==> src/rtl/wrom_arbiter.sv <==
// Round-robin arbiter sharing one weight/bias ROM address port between NREQ requesters.
// Latency: combinational grant; data returns ROM_LATENCY+2 cycles after the grant cycle.
// Backpressure: a requester holds req until granted; one read is issued per cycle.
module wrom_arbiter #(
   parameter int NREQ        = 4,
   parameter int AW          = 6,
   parameter int DW          = 32,
   parameter int ROM_LATENCY = 1
) (
   input  logic               i_clk,
   input  logic               i_rst_n,
   input  logic [NREQ-1:0]    i_req,
   input  logic [NREQ-1:0]    i_lock,
   input  logic [NREQ*AW-1:0] i_addr,
   output logic [NREQ-1:0]    o_gnt,
   output logic [NREQ-1:0]    o_rd_valid,
   output logic [DW-1:0]      o_rd_data,
   output logic               o_busy,
   output logic [AW-1:0]      o_rom_addr,
   input  logic [DW-1:0]      i_rom_data
);

   localparam int IW   = (NREQ > 1) ? $clog2(NREQ) : 1;
   // One stage covers the rom_addr register, ROM_LATENCY more cover the ROM itself.
   localparam int NSTG = ROM_LATENCY + 1;

   // Arbitration state
   logic [IW-1:0]   r_ptr;
   logic            r_lock_vld;
   logic [IW-1:0]   r_lock_idx;

   // Datapath and return state
   logic [AW-1:0]   r_rom_addr;
   logic [NREQ-1:0] r_tag [NSTG];
   logic [NREQ-1:0] r_rd_valid;
   logic [DW-1:0]   r_rd_data;
   logic            r_busy;

   // Combinational arbitration results
   logic [NREQ-1:0] w_gnt;
   logic [IW-1:0]   w_win;
   logic            w_any;
   logic            w_lock_hit;
   logic [IW-1:0]   w_ptr_nxt;
   logic            w_tags_busy;

   // Index base+off reduced modulo NREQ (off is always below NREQ).
   function automatic logic [IW-1:0] wrap_idx(input logic [IW-1:0] base, input int off);
      int s;
      s = int'(base) + off;
      if (s >= NREQ) begin
         s = s - NREQ;
      end
      return IW'(s);
   endfunction

   // Lock owner keeps the port while it requests; otherwise rotate from the pointer.
   always_comb begin
      w_gnt      = '0;
      w_win      = '0;
      w_any      = 1'b0;
      w_lock_hit = r_lock_vld && i_req[r_lock_idx];
      if (w_lock_hit) begin
         w_gnt[r_lock_idx] = 1'b1;
         w_win             = r_lock_idx;
         w_any             = 1'b1;
      end else begin
         for (int k = 0; k < NREQ; k++) begin
            if (!w_any && i_req[wrap_idx(r_ptr, k)]) begin
               w_any                      = 1'b1;
               w_win                      = wrap_idx(r_ptr, k);
               w_gnt[wrap_idx(r_ptr, k)]  = 1'b1;
            end
         end
      end
   end

   // Next pointer sits just past the winner, wrapping from NREQ-1 to 0.
   always_comb begin
      w_ptr_nxt = wrap_idx(w_win, 1);
   end

   // Busy looks at the tag pipeline as it will be after the coming edge.
   always_comb begin
      w_tags_busy = |w_gnt;
      for (int s = 0; s < NSTG - 1; s++) begin
         w_tags_busy = w_tags_busy | (|r_tag[s]);
      end
   end

   // Pointer advances on normal grants, stays put while a locked burst continues.
   always_ff @(posedge i_clk or negedge i_rst_n) begin
      if (!i_rst_n) begin
         r_ptr      <= '0;
         r_lock_vld <= 1'b0;
         r_lock_idx <= '0;
      end else if (w_any) begin
         if (!w_lock_hit) begin
            r_ptr <= w_ptr_nxt;
         end
         r_lock_vld <= i_lock[w_win];
         r_lock_idx <= w_win;
      end else begin
         // No grant means the owner, if any, dropped its request.
         r_lock_vld <= 1'b0;
      end
   end

   // Winner's address goes to the ROM; the port holds its value when idle.
   always_ff @(posedge i_clk or negedge i_rst_n) begin
      if (!i_rst_n) begin
         r_rom_addr <= '0;
      end else if (w_any) begin
         r_rom_addr <= i_addr[w_win*AW +: AW];
      end
   end

   // One-hot requester tags travel alongside the ROM read to steer the returned word.
   always_ff @(posedge i_clk or negedge i_rst_n) begin
      if (!i_rst_n) begin
         for (int s = 0; s < NSTG; s++) begin
            r_tag[s] <= '0;
         end
      end else begin
         r_tag[0] <= w_gnt;
         for (int s = 1; s < NSTG; s++) begin
            r_tag[s] <= r_tag[s-1];
         end
      end
   end

   // Capture ROM data when the matching tag reaches the end of the pipeline.
   always_ff @(posedge i_clk or negedge i_rst_n) begin
      if (!i_rst_n) begin
         r_rd_valid <= '0;
         r_rd_data  <= '0;
         r_busy     <= 1'b0;
      end else begin
         r_busy <= w_tags_busy;
         if (|r_tag[NSTG-1]) begin
            r_rd_valid <= r_tag[NSTG-1];
            r_rd_data  <= i_rom_data;
         end else begin
            r_rd_valid <= '0;
         end
      end
   end

   assign o_gnt      = w_gnt;
   assign o_rd_valid = r_rd_valid;
   assign o_rd_data  = r_rd_data;
   assign o_busy     = r_busy;
   assign o_rom_addr = r_rom_addr;

   // Grant is at most one-hot and only ever goes to an active requester.
   a_gnt_onehot : assert property (@(posedge i_clk) disable iff (!i_rst_n) $onehot0(w_gnt));
   a_gnt_req    : assert property (@(posedge i_clk) disable iff (!i_rst_n) (w_gnt & ~i_req) == '0);

endmodule

==> config.mk <==
export PLATFORM = ihp-sg13g2
export DESIGN_NAME = wrom_arbiter
export DESIGN_NICKNAME = d
export VERILOG_FILES = /design/src/rtl/wrom_arbiter.sv
export SDC_FILE = /design/constraint.sdc
export NUM_CORES = 1
export LEC_CHECK = 0
export ABC_AREA = 1
export BUFFER_PORTS_ARGS = -buffer_cell sg13g2_buf_2
export CAP_MARGIN = 20
export CORE_ASPECT_RATIO = 1.4
export CORE_MARGIN = 20
export CORE_UTILIZATION = 50
export DETAILED_ROUTE_END_ITERATION = 10
export HOLD_SLACK_MARGIN = 0.15
export PLACE_DENSITY = 0.81
export SYNTH_ARGS = -nofsm -noshare
export SYNTH_HDL_FRONTEND = slang
export SYNTH_SLANG_ARGS = --single-unit
==> constraint.sdc <==
create_clock -name i_clk -period 1.5 [get_ports i_clk]
set_input_delay 0.225 -clock i_clk [delete_from_list [all_inputs] [get_ports i_clk]]
set_output_delay 0.225 -clock i_clk [all_outputs]
set_load 0.03 [all_outputs]
==> key figures, run 1 <==
Final layout
  – Final instance area: between 6000 and 7000 um^2
  – FILL cells: around 450
  – Diodes inserted: 0
  – Footprint of the multi-input gates: 1970 um^2
  – Final core occ: between 60% and 70%
  – Share of layout cells above drive strength 1: a little under two fifths
  – Layout area overhead: 32.2%
  – Seq. cell area: about 2700 um^2
  – Final net count: slightly above 500

Pwr
  – Worst vdd ir: 12.7 mV
  – Clk pwr share: ~6.5%
  – Seq pwr share: 41.2%
  – Pwr dens: ~1200 nW/um^2
  – Sw frac: roughly 36%
  – Comb power frac: between 50% and 60%
  – Pint: 4.89 mW
  – Leak pwr: 234 nW
  – Switch Pwr: 2.71 mW

CTS
  – Clock Tree Buf Depth: 2
  – Hold-fix buffers, CTS: 0
  – Worst-Skew Late Latency: about 0.23 ns
  – CTS tree: done
  – Reg clk slew, reported paths: around 0.05 ns
  – CTS Buf Count: 9
  – Clock sink total: 56
  – Htree depth: 3
  – Clk root buf: buf_4

Hold path
  – Worst hold path type: input pin to flop

Worst setup path
  – Crit-path max FO: 6
  – Reg2reg path depth: 15
  – Family with the most delay on the worst path: compound AO/OA/AOI/OAI gates
  – Critical-path cell list: buf_2 > nand2_2 > nand2_2 > buf_1 > o21ai_1 > nor2_2 > a21oi_1 > o21ai_1 > o21ai_1 > a21oi_2 > buf_8
  – Crit path depth: 11
  – Reg2Reg Setup Slack: -0.02 ns
  – Data arrival time of the worst path: about 1.5 ns
  – Worst path required time: around 1.3 ns
  – CP endpoint: o_gnt[2]
  – Most used cell, CP: o21ai_1
  – Crit path launch: r_ptr[0]
  – CP Launch Type: flop
  – Reg-to-Reg Start: r_ptr[0]
  – Reg2reg end: o_rom_addr[2]
  – Crit-path slowest cell: dfrbpq_2
  – Worst path bufs/invs: 3
  – Crit end category: primary output
  – Crit path largest cell delay: about 0.23 ns
  – Crit Path Category: flop to primary output

Logic synthesis
  – Syn_nets: about 350
  – Number of synthesis warnings: 1
  – Synth area leaders: dfrbpq_1, mux2_1, nand2_1, nand3_1, inv_1
  – Seq/Total Area, Yosys: between 50% and 60%
  – Yosys cell types: 28
  – Cells after Synth: 280
  – Syn Std Cell Area: between 4000 and 5000 um^2
  – Average cell area after synthesis: between 15 and 20 um^2
  – Share of the synthesized area in the top cell type: between 50% and 60%
  – #FFs+latches synth: 56
  – Cell taking the most area after synthesis: dfrbpq_1

Floorplanning
  – TAP cells: 0
  – Core Area: around 9500 um^2
  – Chip height: 157 um
  – Num rows: 30
  – Die Footprint: between 15000 and 20000 um^2
  – Die Width: around 120 um
  – Initial Util: between 50 and 60%
  – I/O pin total: about 110

STA
  – Slew @ Worst Pin: ~0.22 ns
  – Pins over their fanout limit: 0
  – Final setup margin: -0.177 ns
  – RSZ-0062 raised after global routing: yes
  – Slew margin rel.: 91.2%
  – Final hold vios: 0
  – # setup viols final: 10
  – Peak Freq: a little under 600 MHz
  – Fin. max-slew vios: 0
  – Clk_skew: approximately 0.0045 ns
  – Final period util: 112%
  – Fin crit period: 1.68 ns

GRT
  – Pin count of the biggest net entering global routing: 9
  – Total congestion overflow: 0
  – Vias in the first global route: roughly 2500
  – GRT Overall Usage: about 7.4%
  – Initial antenna violation count: 0
  – First-pass GRT wire length: around 16000 um

Route
  – DRT Pass-1 Iters: 4
  – ANT nets after route: 0
  – Wire length per cell: around 24 um
  – DRC: 0
  – DR iter-0 viols: roughly 130
  – Final wirelength: about 11000 um
  – Vias: 2428
  – Via-to-Cell Ratio: approximately 5.5

Placement
  – Gp weighted congestion: 0.570
  – DP Area: 6140 um^2
  – PortBufs: approximately 110
  – DP Wirelength: roughly 8700 um

Run
  – Max cap viols: 0

Outcome
  – Outcome: finished with violations
  – Failing checks: negative setup slack
[worst min path at each step]
stage	start	end	depth (start not counted)
finish	i_rom_data[7]	o_rd_data[7]	2
global route	i_rom_data[3]	o_rd_data[3]	2
CTS	i_rom_data[27]	o_rd_data[27]	2
detailed placement	r_tag[2]	o_rd_valid[2]	0
global placement	r_tag[1]	o_rd_valid[1]	0
floorplan	r_tag[3]	o_rd_valid[3]	0
[cell usage after synthesis]
cell,count
nor2_1,15
buf_8,2
mux2_1,32
buf_1,5
nand2_1,54
inv_4,1
nor2b_1,1
inv_1,27
xnor2_1,1
nand2_2,6
nor3_1,2
nand4_1,2
a21oi_1,7
nand3b_1,2
nand3_1,32
buf_4,1
nand2b_1,8
a22oi_1,1
nor4_1,1
o21ai_1,12
nor2_2,5
dfrbpq_1,56
nor2b_2,1
buf_2,1
or4_1,1
xor2_1,1
a21oi_2,1
inv_2,2
[routing by layer]
layer   vias to the layer above  global-route usage (%)  routed length [um]
Metal5                        -                       0                   0
Metal4                        0                  0.0994                 248
Metal3                       48                    11.4                4860
Metal2                     1092                    19.2                5550
Metal1                     1288                       -                   -
[placed cells by master, fill, tap and decap left out, types with 3 or more instances in the layout]
cell type and count:
nor2_2 9, nand3_1 32, inv_2 3, o21ai_1 12
nand2b_1 8, buf_8 5, nor2_1 11, mux2_1 32
buf_2 117, buf_4 11, a21oi_2 3, a21oi_1 5
nand2_2 13, buf_1 38, inv_1 25, nand2_1 47
dfrbpq_1 54
[stage by stage]
step | setup slack [ns] | hold slack [ns] | std cells | power (mW) | TNS [ns]
floorplan | 0.0700 | 0.191 | 280 | 5.54 | 0
global placement | 0.0562 | 0.194 | 419 | 6.58 | 0
detailed placement | 0.0137 | 0.196 | 419 | 6.67 | 0
CTS | -0.160 | 0.176 | 433 | 7.33 | -0.581
global route | -0.291 | 0.172 | 442 | 8.06 | -2.01
finish | -0.177 | 0.188 | 442 | 7.60 | -0.742
[flip-flops by register name, summed over array words and instances, names as in the netlist]
name	count
r_tag	8
o_busy	1
r_lock_idx	2
o_rd_data	32
o_rom_addr	6
r_lock_vld	1
o_rd_valid	4
r_ptr	2
[cells by family (layout without fill, tap and decap cells)]
kind of cell | count (synthesis) | after routing | share of synthesized area [%]
compound gates | 21 | 21 | 4.01
flops | 56 | 56 | 55.7
simple gates | 130 | 130 | 22.2
mux | 32 | 32 | 11.8
buf+inv | 39 | 201 | 5.67
xor+xnor | 2 | 2 | 0.589
[power by group through the flow]
| stage | logic (mW) | registers (mW) | clock network [mW] |
|---|---|---|---|
| finish | 3.97 | 3.13 | 0.494 |
| global route | 4.33 | 3.17 | 0.559 |
| CTS | 3.67 | 3.13 | 0.520 |
| detailed placement | 3.52 | 3.15 | 0 |
| global placement | 3.44 | 3.13 | 0 |
| floorplan | 2.01 | 3.53 | 0 |
[what timing repair did]
action | in CTS | in global routing
setup buffers | 5 | 10
pin swaps | 3 | 14
endpoints found under the setup margin | 8 | 13
gates resized for setup | 9 | 18
[area by class of cell]
cell class / instances / share of cell area [%]
Multi-Input combinational cell: 185 / 30.2
Timing Repair Buffer: 162 / 22.8
Sequential cell: 56 / 42.2
Inverter: 30 / 2.76
Clock buffer: 9 / 2.01
No activity file was read; power rests on OpenSTA's default activity.
==> run 2: changes to the inputs <==
Settings changed: RECOVER_POWER set to 100.
==> run 2 against run 1 <==
Compared with the run above: the flow still finishes with violations (negative setup slack); sequential power barely moved; non-clock buffer count stayed put; wire length decreased by 0.62%; setup slack worse by 0.0020 ns; hold slack worse by 0.0010 ns; global-route usage unchanged; count of clock-buffer cells in the layout unchanged; final area shrank 1.3%.
==> key figures, run 2 (same netlist as run 1, synthesis figures left out) <==
Outcome
  – Outcome: finished with violations (unchanged)
  – Failing checks: negative setup slack (unchanged)

STA
  – RSZ-0062 raised after global routing: yes (unchanged)
  – Clk_skew: 0.00467 ns (was 0.00450 ns)
  – Final hold vios: 0 (unchanged)
  – Fin crit period: 1.68 ns (about the same)
  – # setup viols final: 10 (unchanged)
  – Slew @ Worst Pin: 0.225 ns (was 0.221 ns)
  – Final setup margin: -0.179 ns (was -0.177 ns)
  – Peak Freq: 595 MHz (was 596 MHz)
  – Slew margin rel.: 91.0% (was 91.2%)
  – Pins over their fanout limit: 0 (unchanged)
  – Setup TNS: -0.711 ns (was -0.742 ns)
  – Fin. max-slew vios: 0 (unchanged)
  – Final period util: 112% (about the same)

Floorplanning
  – Die Footprint: 19500 um^2 (unchanged)
  – I/O pin total: 113 (unchanged)
  – TAP cells: 0 (unchanged)
  – Initial Util: 52.0% (unchanged)
  – Chip height: 157 um (unchanged)
  – Num rows: 30 (unchanged)
  – Die Width: 124 um (unchanged)
  – Core Area: 9470 um^2 (unchanged)

Worst setup path
  – Crit end category: primary output (unchanged)
  – Reg2Reg Setup Slack: -0.02 ns (about the same)
  – CP Launch Type: flop (unchanged)
  – Crit-path max FO: 6 (unchanged)
  – Crit path launch: r_ptr[0] (unchanged)
  – Most used cell, CP: o21ai_1 (unchanged)
  – Worst path required time: 1.27 ns (about the same)
  – Reg2reg path depth: 15 (unchanged)
  – Reg-to-Reg Start: r_ptr[0] (unchanged)
  – Crit path largest cell delay: 0.23 ns (about the same)
  – Reg2reg end: o_rom_addr[2] (unchanged)
  – Family with the most delay on the worst path: compound AO/OA/AOI/OAI gates (unchanged)
  – CP endpoint: o_gnt[2] (unchanged)
  – Data arrival time of the worst path: 1.45 ns (about the same)
  – Crit-path slowest cell: dfrbpq_2 (unchanged)
  – Crit Path Category: flop to primary output (unchanged)
  – Critical-path cell list: buf_2 > nand2_2 > nand2_2 > buf_1 > o21ai_1 > nor2_2 > a21oi_1 > o21ai_1 > o21ai_1 > a21oi_2 > buf_8 (unchanged)
  – Worst path bufs/invs: 3 (unchanged)
  – Crit path depth: 11 (unchanged)

GRT
  – GR peak layer: Metal2 (unchanged)
  – Total congestion overflow: 0 (unchanged)
  – First-pass GRT wire length: 16200 um (unchanged)
  – Metal2 Use GR: 19.2% (unchanged)
  – Vias in the first global route: 2464 (unchanged)
  – GRT Overall Usage: 7.40% (unchanged)
  – Pin count of the biggest net entering global routing: 9 (unchanged)
  – Metal3 Track Usage GR: 11.4% (unchanged)
  – Initial antenna violation count: 0 (unchanged)
  – Metal4 global-route usage: 0.0994% (unchanged)

Placement
  – DP Area: 6140 um^2 (unchanged)
  – Gp weighted congestion: 0.570 (unchanged)
  – PortBufs: 112 (unchanged)
  – Place WS: 0.0137 ns (unchanged)
  – DP Wirelength: 8650 um (unchanged)

Route
  – Detailed-routing wirelength on Metal2: 5560 um (was 5550 um)
  – Final wirelength: 10600 um (was 10700 um)
  – Via-to-Cell Ratio: 5.47 (was 5.49)
  – Metal3 wire length: 4800 um (was 4860 um)
  – Wire length on Metal4: 237 um (was 248 um)
  – Wire length per cell: 24.0 um (was 24.1 um)
  – DR iter-0 viols: 125 (unchanged)
  – ANT nets after route: 0 (unchanged)
  – DRT Pass-1 Iters: 4 (unchanged)
  – DRC: 0 (unchanged)
  – Vias: 2416 (was 2428)

Final layout
  – Layout area overhead: 30.4% (was 32.2%)
  – Share of layout cells above drive strength 1: 27.4% (was 38.0%)
  – Diodes inserted: 0 (unchanged)
  – FILL cells: 467 (was 445)
  – Final instance area: 6420 um^2 (was 6510 um^2)
  – Most frequent cells in the layout: buf_1, buf_2, dfrbpq_1, nand2_1 (was buf_2, dfrbpq_1, nand2_1, buf_1)
  – Seq. cell area: 2750 um^2 (unchanged)
  – Commonest non-fill, non-tap cell in the layout: buf_1 (was buf_2)
  – Max reg flops: 32 (unchanged)
  – Footprint of the multi-input gates: 1970 um^2 (unchanged)
  – Final net count: 510 (unchanged)

Run
  – Max cap viols: 0 (unchanged)

CTS
  – Clk root buf: buf_4 (unchanged)
  – Htree depth: 3 (unchanged)
  – Hold-fix buffers, CTS: 0 (unchanged)
  – Clock Tree Buf Depth: 2 (unchanged)
  – CTS Buf Count: 9 (unchanged)
  – Clock sink total: 56 (unchanged)
  – CTS tree: done (unchanged)
  – Reg clk slew, reported paths: 0.05 ns (about the same)
  – Worst-Skew Late Latency: 0.23 ns (about the same)

Pwr
  – Leak pwr: 233 nW (was 234 nW)
  – Clk pwr share: 6.6% (was 6.5%)
  – Comb power frac: 51.7% (was 52.3%)
  – Switch Pwr: 2.70 mW (was 2.71 mW)
  – Sw frac: 36.0% (was 35.7%)
  – Seq pwr share: 41.7% (was 41.2%)
  – Worst vdd ir: 12.7 mV (about the same)
  – Pint: 4.79 mW (was 4.89 mW)
  – Pwr dens: 1170 nW/um^2 (about the same)

Hold path
  – Worst hold path type: input pin to flop (unchanged)
[run 2: power groups by stage]
stage / combinational [mW] / clock (mW) / sequential (mW)
finish: 3.88 / 0.494 / 3.12
global route: 4.23 / 0.559 / 3.17
CTS: 3.67 / 0.520 / 3.13
detailed placement: 3.52 / 0 / 3.15
global placement: 3.44 / 0 / 3.13
floorplan: 2.01 / 0 / 3.53
[run 2: area by class of cell]
class	count	area share (%)
Inverter	30	2.80
Sequential cell	56	42.8
Multi-Input combinational cell	185	30.6
Clock buffer	9	2.03
Timing Repair Buffer	162	21.8
[run 2: stage by stage]
step	total power [mW]	hold WS [ns]	utilization, %	cells
floorplan	5.54	0.191	-	280
global placement	6.58	0.194	64.8	419
detailed placement	6.67	0.196	64.8	419
CTS	7.33	0.176	67.2	433
global route	7.96	0.172	67.8	442
finish	7.49	0.187	67.8	442
[run 2: timing repair]
| action | in CTS | in global routing |
|---|---|---|
| resized for setup | 9 | 18 |
| setup buffers | 5 | 10 |
| endpoints found under the setup margin | 8 | 13 |
| pin swaps | 3 | 14 |
[run 2: metal layers]
layer	share of wire (%)	up-vias
Metal5	0	-
Metal4	2.2	0
Metal3	45	43
Metal2	52	1083
Metal1	-	1290
[run 2: worst min path at each step]
| stage | from | endpoint | slack [ns] | depth (start not counted) |
|---|---|---|---|---|
| final | i_rom_data[7] | o_rd_data[7] | 0.19 | 2 |
| after floorplan | r_tag[3] | o_rd_valid[3] | 0.19 | 0 |
| after global placement | r_tag[1] | o_rd_valid[1] | 0.19 | 0 |
| after global routing | i_rom_data[3] | o_rd_data[3] | 0.17 | 2 |
| after CTS | i_rom_data[27] | o_rd_data[27] | 0.18 | 2 |
| after detailed placement | r_tag[2] | o_rd_valid[2] | 0.20 | 0 |
[run 2: worst reg2reg max path, stage delays in order (launching register included)]
cell,delay (ns)
dfrbpq_2,0.23
buf_8,0.10
xor2_1,0.12
nand2_2,0.06
nand2_2,0.08
buf_1,0.09
nor2_2,0.08
inv_2,0.05
nor2_2,0.08
nor3_2,0.07
nor2_2,0.14
buf_8,0.12
nand3_1,0.08
nand2_1,0.05
nand2_1,0.05
nand2_1,0.03
==> run 3: changes to the inputs <==
Settings changed: CELL_PAD_IN_SITES_DETAIL_PLACEMENT set to 1, CELL_PAD_IN_SITES_GLOBAL_PLACEMENT set to 1, CORE_UTILIZATION 50 to 39, PLACE_DENSITY 0.81 to unset, PLACE_DENSITY_LB_ADDON set to 0.1.
==> run 3 against run 2 <==
Compared with the run above: the run still ends with negative setup slack unresolved; via count grew 8.0%; largest cell class unchanged; die area is 20% higher; critical path type unchanged; sequential cell count did not move; critical endpoint unchanged; utilization fell by 12 points; register-to-register slack got worse by 0.19 ns; wire length is 21% higher.
==> key figures, run 3 (same netlist as run 1, synthesis figures left out) <==
Outcome
  – Outcome: finished with violations (unchanged)
  – Failing checks: negative setup slack (unchanged)

STA
  – Final hold vios: 0 (unchanged)
  – RSZ-0062 raised after global routing: yes (unchanged)
  – Final period util: 120% (was 112%)
  – Clk_skew: 0.00280 ns (was 0.00467 ns)
  – Fin. max-slew vios: 0 (unchanged)
  – Pins over their fanout limit: 0 (unchanged)
  – # setup viols final: 15 (was 10)
  – Peak Freq: 554 MHz (was 595 MHz)
  – Fin crit period: 1.81 ns (was 1.68 ns)
  – Setup TNS: -2.32 ns (was -0.711 ns)
  – Final setup margin: -0.306 ns (was -0.179 ns)
  – Slew @ Worst Pin: 0.227 ns (was 0.225 ns)
  – Slew margin rel.: 91.0% (about the same)

GRT
  – First-pass GRT wire length: 19300 um (was 16200 um)
  – Total congestion overflow: 0 (unchanged)
  – Initial antenna violation count: 0 (unchanged)
  – Pin count of the biggest net entering global routing: 9 (unchanged)
  – Vias in the first global route: 2828 (was 2464)
  – GRT Overall Usage: 7.44% (was 7.40%)

Worst setup path
  – Crit path launch: r_ptr[0] (unchanged)
  – Reg-to-Reg Start: r_ptr[0] (unchanged)
  – Data arrival time of the worst path: 1.58 ns (was 1.45 ns)
  – Worst path required time: 1.27 ns (about the same)
  – Crit Path Category: flop to primary output (unchanged)
  – Crit end category: primary output (unchanged)
  – Crit-path max FO: 5 (was 6)
  – CP Launch Type: flop (unchanged)

Final layout
  – Layout area overhead: 38.8% (was 30.4%)
  – Layout Cells excl Fill: 482 (was 442)
  – Max reg flops: 32 (unchanged)
  – Share of layout cells above drive strength 1: 28.6% (was 27.4%)
  – Most frequent cells in the layout: buf_1, buf_2, dfrbpq_1, nand2_1 (unchanged)
  – Final instance area: 6840 um^2 (was 6420 um^2)
  – FILL cells: 854 (was 467)
  – Diodes inserted: 0 (unchanged)
  – Final core occ: 56.3% (was 67.8%)
  – Final net count: 550 (was 510)
  – Commonest non-fill, non-tap cell in the layout: buf_1 (unchanged)

Route
  – Final wirelength: 12900 um (was 10600 um)
  – ANT nets after route: 0 (unchanged)
  – Wire length per cell: 26.7 um (was 24.0 um)
  – Via-to-Cell Ratio: 5.41 (was 5.47)
  – Vias: 2609 (was 2416)
  – DRC: 0 (unchanged)
  – DRT Pass-1 Iters: 4 (unchanged)
  – DR iter-0 viols: 93 (was 125)

Run
  – Max cap viols: 0 (unchanged)

Floorplanning
  – Initial Util: 40.5% (was 52.0%)
  – Chip height: 173 um (was 157 um)
  – I/O pin total: 113 (unchanged)
  – Die Width: 135 um (was 124 um)
  – Core Area: 12200 um^2 (was 9470 um^2)
  – Num rows: 34 (was 30)
  – TAP cells: 0 (unchanged)
  – Die Footprint: 23300 um^2 (was 19500 um^2)

Hold path
  – Worst hold path type: input pin to flop (unchanged)
  – Hold path startpoint: i_rom_data[14] (was i_rom_data[7])

CTS
  – Worst-Skew Late Latency: 0.23 ns (about the same)
  – Htree depth: 3 (unchanged)
  – CTS tree: done (unchanged)
  – Clk root buf: buf_4 (unchanged)
  – CTS Buf Count: 9 (unchanged)
  – Clock Tree Buf Depth: 2 (unchanged)
  – Hold-fix buffers, CTS: 0 (unchanged)
  – Reg clk slew, reported paths: 0.05 ns (about the same)
  – Clock sink total: 56 (unchanged)

Placement
  – PortBufs: 112 (unchanged)
  – Gp weighted congestion: 0.533 (was 0.570)
  – DP Area: 6260 um^2 (was 6140 um^2)
  – Post-Place Cells: 430 (was 419)
  – DP Wirelength: 9700 um (was 8650 um)
## run 3: worst max-delay path, stage by stage, from the launching register on
cell	delay (ns)
dfrbpq_2	0.21
buf_8	0.09
inv_8	0.03
nand2_2	0.03
nand2_2	0.06
buf_1	0.08
o21ai_1	0.20
nor2_2	0.10
buf_1	0.10
a21oi_2	0.07
o21ai_1	0.06
o21ai_1	0.09
a21oi_2	0.12
buf_8	0.10
## run 3: what timing repair did
item,CTS,global route
pin swaps,25,21
endpoints found under the setup margin,11,16
setup buffers,45,12
gates resized for setup,33,14
gates cloned,0,0
## run 3: through the flow
stage,worst slack (ns),hold slack [ns]
finish,-0.306,0.178
global placement,-0.00811,0.192
global route,-0.430,0.159
floorplan,0.0700,0.191
CTS,-0.136,0.172
detailed placement,-0.0394,0.196
## run 3: final timing paths
path / to / slack [ns] / cells past startpoint
max: o_gnt[2] / -0.31 / 13
min: o_rd_data[14] / 0.18 / 2
max reg2reg: r_tag[4] / -0.21 / 19
min reg2reg: o_rd_valid[2] / 0.21 / 0
max in group asynchronous: r_lock_idx[1] / 0.67 / 3
min in group asynchronous: o_rd_data[2] / 0.29 / 1
## run 3: layout make-up
type	count	area [um^2]	share of cell area, %
clock buffers	9	131	1.91
inverters	30	196	2.87
multi-input cells	185	2000	29.2
flip-flops and latches	56	2750	40.2
repair buffers	202	1770	25.8
## run 3: layer usage
layer	track usage (%)	wire [um]
Metal5	0	0
Metal4	0.0195	280
Metal3	10.3	5130
Metal2	20.4	7460
Power of run 3 is not shown: default switching activity piles up to over one toggle a cycle in this logic, so the estimate is an artifact.
